<file path="src/rtl/mips_defs.sv">
// Constants shared by the MIPS stage control units and the writeback path:
// the reg_data_op encodings and the special register numbers.
package mips_defs;

    localparam logic [2:0] RDO_ALU  = 3'd0;
    localparam logic [2:0] RDO_DM   = 3'd1;
    localparam logic [2:0] RDO_PC8  = 3'd2;

    localparam logic [4:0] REG_ZERO = 5'd0;
    localparam logic [4:0] REG_RA   = 5'd31;

endpackage

</file>
<file path="src/rtl/wb_data_sel.sv">
// Writeback data mux: picks ALU result, load data or the link address (pc+8).
// Kept standalone so the forwarding unit can reuse the same selection.
module wb_data_sel
    import mips_defs::*;
#(
    parameter int DW = 32
) (
    input  logic [2:0]    reg_data_op,
    input  logic [DW-1:0] alu_out_W,
    input  logic [DW-1:0] dm_out_W,
    input  logic [DW-1:0] pc_W,
    output logic [DW-1:0] wb_data
);

    // Unused encodings deliberately yield zero rather than a stale source.
    always_comb begin
        wb_data = '0;
        case (reg_data_op)
            RDO_ALU: wb_data = alu_out_W;
            RDO_DM:  wb_data = dm_out_W;
            RDO_PC8: wb_data = pc_W + DW'(8);
            default: wb_data = '0;
        endcase
    end

endmodule

</file>
<file path="src/rtl/grf_wb_port.sv">
// General register file with W-stage writeback port and write-through bypass to D.
// Optional build macro GRF_TRACE_EN prints one line per committed write.
module grf_wb_port
    import mips_defs::*;
#(
    parameter int NREG = 32,
    parameter int DW   = 32
) (
    input  logic          clk,
    input  logic          reset,
    input  logic          reg_write,
    input  logic [4:0]    reg_addr,
    input  logic [2:0]    reg_data_op,
    input  logic [DW-1:0] alu_out_W,
    input  logic [DW-1:0] dm_out_W,
    input  logic [DW-1:0] pc_W,
    input  logic [4:0]    rs_addr,
    input  logic [4:0]    rt_addr,
    output logic [DW-1:0] rs_data,
    output logic [DW-1:0] rt_data,
    output logic [DW-1:0] wb_data,
    output logic [31:0]   wb_count
);

    logic [DW-1:0] regs [NREG];
    logic          we_eff;

    wb_data_sel #(.DW(DW)) u_sel (
        .reg_data_op (reg_data_op),
        .alu_out_W   (alu_out_W),
        .dm_out_W    (dm_out_W),
        .pc_W        (pc_W),
        .wb_data     (wb_data)
    );

    // Writes to $0 and writes during reset neither land nor count.
    assign we_eff = reset & reg_write & (reg_addr != REG_ZERO);

    always_ff @(posedge clk) begin
        if (!reset) begin
            for (int i = 0; i < NREG; i++) begin
                regs[i] <= '0;
            end
            wb_count <= '0;
        end else if (we_eff) begin
            regs[reg_addr] <= wb_data;
            wb_count       <= wb_count + 32'd1;
        end
    end

    // $0 wins over the bypass so a discarded write can never leak through.
    always_comb begin
        rs_data = regs[rs_addr];
        if (rs_addr == REG_ZERO) begin
            rs_data = '0;
        end else if (we_eff && (rs_addr == reg_addr)) begin
            rs_data = wb_data;
        end
    end

    always_comb begin
        rt_data = regs[rt_addr];
        if (rt_addr == REG_ZERO) begin
            rt_data = '0;
        end else if (we_eff && (rt_addr == reg_addr)) begin
            rt_data = wb_data;
        end
    end

`ifdef GRF_TRACE_EN
    always @(posedge clk) begin
        if (we_eff) begin
            $display("%d@%h: $%d <= %h", $time, pc_W, reg_addr, wb_data);
        end
    end
`else
    // Trace build disabled: no simulation output from the register file.
`endif

endmodule

</file>
<file path="config.mk">
export PLATFORM = ihp-sg13g2
export DESIGN_NAME = grf_wb_port
export DESIGN_NICKNAME = d
export VERILOG_FILES = /design/src/rtl/mips_defs.sv /design/src/rtl/wb_data_sel.sv /design/src/rtl/grf_wb_port.sv
export SDC_FILE = /design/constraint.sdc
export NUM_CORES = 2
export LEC_CHECK = 0
export BUFFER_PORTS_ARGS = -buffer_cell sg13g2_buf_2
export CAP_MARGIN = 20
export CORE_MARGIN = 20
export CORE_UTILIZATION = 60
export CTS_BUF_LIST = sg13g2_buf_16
export DETAILED_ROUTE_END_ITERATION = 16
export HOLD_SLACK_MARGIN = 0.08
export MAX_ROUTING_LAYER = Metal4
export PLACE_DENSITY = 0.78
export SLEW_MARGIN = 20
export SYNTH_ARGS = -nofsm -noshare
export SYNTH_HDL_FRONTEND = slang
export SYNTH_HIERARCHICAL = 1
export SYNTH_SLANG_ARGS = --single-unit
</file>
<file path="constraint.sdc">
create_clock -name clk -period 3.6 [get_ports clk]
set_input_delay 1.08 -clock clk [delete_from_list [all_inputs] [get_ports clk]]
set_output_delay 1.08 -clock clk [all_outputs]
set_load 0.02 [all_outputs]
</file>
## After elaboration in Yosys (flattened, before gate mapping)

Memory sizes are Yosys's and may differ from the RTL's.
Index checks and enable logic that the tools add are counted.

| operators by class | value |
|---|---|
| $add $sub $neg | 2 |
| equality and inequality tests | 4 |
| mux-type cells | 12 |
| bitwise operators | 2 |
| reduce and logical (&&, ||, !) cells | 7 |

Operator list:

| cell | number |
|---|---|
| $mux 32 | 5 |
| $pmux 32 s3 | 1 |
| $add 32x1->32 const B | 1 |
| $add 32x4->32 const B | 1 |
| $reduce_or 32->1 | 1 |
| $eq 5x5->1 | 2 |
| $logic_not 5->1 | 2 |
| $mux 1 | 5 |
| $mux 5 | 1 |
| $reduce_bool 5->1 | 1 |
| $eq 3x1->1 const B | 1 |
| $eq 3x2->1 const B | 1 |
| $logic_not 3->1 | 1 |
| $and 1x1->1 | 2 |
| $logic_and 1x1->1 | 2 |

| word-level totals | value |
|---|---|
| flip-flop bits (word level) | 32 |
| bits in writable memories | 1,024 |
| memories | 1 |

Memories:

| name | words | width | read ports | clocked after memory_dff | write ports | RTL line | RTL |
|---|---|---|---|---|---|---|---|
| regs | 32 | 32 | 2 | 0 | 32 | grf_wb_port.sv:25 | `logic [DW-1:0] regs [NREG];` |

## Logic depth before layout (Yosys ltp)

| logic depth | value |
|---|---|
| depth in word-level cells | 7 |
| depth in mapped cells | 11 |

## Modules after synthesis

Netlist, hierarchy kept.

By module, submodules not included:

| module | times used | cells each | area an instance (um2) | sequential area each (um2) |
|---|---|---|---|---|
| grf_wb_port | 1 | 5,867 | 109,124.0 | 50,164.5 |
| wb_data_sel | 1 | 188 | 2,146.1 | 0.0 |

## Worst setup path after synthesis

OpenSTA, ideal clock, no wires.

| path | value |
|---|---|
| path kind | input-to-output |
| start point | in pc_W[6] |
| end point | out rt_data[28] |
| arrival time | 2.586 ns |
| data required time | 2.520 ns |
| slack | -0.066 ns |
| cell stages on the path | 11 |
| buffers on the path | 4 |
| cell sequence | nand4_1 buf_4 nor4_2 buf_8 nand4_1 xor2_1 o21ai_1 buf_1 buf_2 nor2_1 a221oi_1 |

| between the ends | value |
|---|---|
| longest elaborated chain between the ends | 4 |

RTL lines:

| what | RTL line | RTL |
|---|---|---|
| start: declaration | grf_wb_port.sv:16 | `input logic [DW-1:0] pc_W,` |
| $add 32x4->32 | wb_data_sel.sv:21 | `RDO_PC8: wb_data = pc_W + DW'(8);` |
| $pmux 32 s3 | wb_data_sel.sv:18 | `case (reg_data_op)` |
| named net wb_data[28] | grf_wb_port.sv:21 | `output logic [DW-1:0] wb_data,` |
| $mux 32 | grf_wb_port.sv:65 | `end else if (we_eff && (rt_addr == reg_addr)) begin` |
| $mux 32 | grf_wb_port.sv:63 | `if (rt_addr == REG_ZERO) begin` |
| end: declaration | grf_wb_port.sv:20 | `output logic [DW-1:0] rt_data,` |

The timed path passes the listed nets, and every way through them passes these cells.

## Worst setup path in the final report

| path | value |
|---|---|
| start point | in pc_W[4] |
| end point | out rt_data[30] |

| between the ends | value |
|---|---|
| longest elaborated chain between the ends | 4 |

RTL lines:

| what | RTL line |
|---|---|
| $add 32x4->32 | wb_data_sel.sv:21 |
| $pmux 32 s3 | wb_data_sel.sv:18 |
| $mux 32 | grf_wb_port.sv:65 |
| $mux 32 | grf_wb_port.sv:63 |

Every way passes these cells.

==> flow_metrics.tcl <==
set metrics [dict create \
    setup_viol 63 \
    switchingPower_w 0.00496 \
    cts_tree "done" \
    fin_crit_ns 4.15 \
    gr-usage-all-layers_pct 24.7 \
    peakVddDrop_mv 12.8 \
    violations "fanout limit, setup timing" \
    drt_wl_total_um 323000 \
    floorplan.initialDensity_pct 60.6 \
    crit_required_ns 2.52 \
    worstSetupPathType "input pin to primary output" \
    regToRegSetupSlack_ns 2.13 \
    rows 113 \
    metal3WireLength_um 138000 \
    coreArea_um2 184000 \
    clk_pin_slew_ns 0.03 \
    io_pins 245 \
    power.leakage_nw 4040 \
    totalNegativeSetupSlack_ns -15.07 \
    fill_cells 7213 \
    slowest_delay_ns 0.36 \
    yosysSeqAreaShare_pct 45.1 \
    area_delta_synth_final_pct 22.7 \
    cp.arrival_ns 3.07 \
    crit_slowest_cell "o21ai_1" \
    cp_top_family "buffers and inverters" \
    fmaxAchievable_mhz 241 \
    numCtsBuffers 177 \
    drc 0 \
    synth.area.top_cells "dfrbpq_1, mux4_1, nand2_1" \
    grt_pass1_vias 54400 \
    synthFlopType "dfrbpq_1" \
    wl_metal4_um 37800 \
    ys_warn_count 4 \
    startpoint_type "input pin" \
    synth_top_area_cell "dfrbpq_1" \
    place_hpwl_um 243000 \
    rsz0062_at_grt "true" \
    die_w_um 471 \
    synth_area_um2 111000 \
    htree_num_levels 5 \
    pwr-share-seq_pct 53.9 \
    whs_ns 0.308 \
    clock-sinks 1024 \
    slew_violations 0 \
    crit_top_cell "buf_8" \
    synth_commonest_cells "nand2_1, o21ai_1, dfrbpq_1" \
    taps 0 \
    outcome "complete, but fails checks" \
    synth-seq-cells 1024 \
    skew_ns 0.00189 \
    ant_nets 0 \
    final_util_pct 74.3 \
    p_int_w 0.0238 \
    p_comb_share_pct 8.4 \
    p_sw_share_pct 17.2 \
    place_area_um2 125000 \
    numPortBuffers 244 \
    clk_latency_ns 0.41 \
    yosysMostFrequentCell "nand2_1" \
    drv_fanout 1 \
    die_area_um2 222000 \
    synth_top_area_share_pct 45.1 \
    hold_violations 0 \
    max_cap_viol_count 0 \
    cp_cell_sequence "buf_8 -> nand4_1 -> buf_4 -> nor4_2 -> buf_2 -> buf_1 -> and3_1 -> xnor2_1 -> o21ai_1 -> buf_8 -> nor2_2 -> a221oi_1 -> buf_2 -> buf_8" \
    grt_pass1_wl_um 456000 \
    place_ws_ns -0.622 \
    root_buffer "buf_16" \
    synth_cell_type_count 37 \
    die_y_um 471 \
    first_iter_violations 6400 \
    finalNetCount 8226 \
    tightest_slew_ns 0.621 \
    drive_gt1_share_pct 12.7 \
    powerDensity_nw_per_um2 210 \
    worst_slack_ns -0.546 \
    syn_avg_cell_area_um2 18.4 \
    final_area_um2 137000 \
    post_drt_wl_per_cell_um 39.9 \
    min_path_type "flip-flop to flip-flop" \
    crit_buf_inv 7 \
    clock_path_buffers 4 \
    vias 58700 \
    syn_inst 6055 \
    clkPwrFrac_pct 37.7 \
    place.gp.congestion 0.679 \
    grt-ovfl-total 0 \
    grt_max_degree 17 \
    path_max_fanout 5 \
    wl_metal2_um 147000 \
    crit_path_end_kind "primary output" \
    avgViaCountPerCell 7.24 \
    antenna_found_initial 1 \
    dr.pass1.iters 5 \
    fin_crit_sh_pct 115 \
    maxSlewHeadroom_pct 75.2 \
]
kinds of logic after synthesis:
logic type                share of synthesized area (%)
and+or+nand+nor                                    16.5
AOI/OAI and AO/OA                                  11.1
DFF                                                45.1
buffers and inverters                              8.51
muxes                                              18.1
xor gates and xnor gates                          0.757
other                                           0.00652
power groups by stage:
stage / clock (W) / combinational (W) / sequential (W)
2_1_floorplan: 0 / 0.00135 / 0.0156
3_3_place_gp: 0 / 0.00212 / 0.0156
3_5_place_dp: 0 / 0.00214 / 0.0156
4_1_cts: 0.0107 / 0.00224 / 0.0155
5_1_grt: 0.0111 / 0.00249 / 0.0155
6_report: 0.0108 / 0.00240 / 0.0155
layer usage:
metal	GRT usage (%)	share of wire (%)	vias to the layer above
Metal2	43.9	46	28000
Metal1	-	-	26100
Metal5	-	0	-
Metal3	27.6	43	4664
Metal4	1.88	12	0
per-stage QoR:
stage | total power (W) | cells
after floorplan | 0.0170 | 7078
after global placement | 0.0177 | 7850
after detailed placement | 0.0177 | 7850
after CTS | 0.0285 | 8077
after global routing | 0.0291 | 8108
final | 0.0287 | 8108
cell usage in the layout (no fill, tap or decap), types with 218 or more instances in the layout:
master,instances
nand2_1,1298
o21ai_1,1029
dfrbpq_1,1024
tiehi,1024
buf_1,825
nand3_1,594
mux4_1,414
buf_2,383
buf_8,263
mux2_1,224
buf_16,218
what timing repair did:
item                       4_1_cts  5_1_grt
pin swaps                       69       57
gates resized for setup        183      128
setup buffers                   58       53
hold buffers                     0        0
setup endpoints to repair       69       81
gates cloned                     0        0
final cells by class:
class	instances	area, um^2	area share, %
clock buffer	177	8030	5.88
multi-input combinational	4229	51800	37.9
tie	1024	7430	5.44
inverter	48	269	0.197
timing repair buffer	1605	18900	13.8
sequential	1024	50200	36.7
antenna	1	5.44	0.00399
worst min-delay path, stage by stage, from the launching register on:
cell	delay (ns)
dfrbpq_1	0.18
nand3_1	0.05
o21ai_1	0.04
registers in the layout (all words and copies together) (netlist names):
register	count
regs	992
wb_count	32
path summary, 6_finish.rpt:
check / startpoint / to / depth (start not counted)
setup / recovery: pc_W[4] / rt_data[30] / 14
hold / removal: regs[27][8] / regs[27][8] / 2
setup reg to reg: wb_count[1] / wb_count[31] / 6
hold reg to reg: regs[27][8] / regs[27][8] / 2
Note: power is estimated with default switching activity, not from simulation.
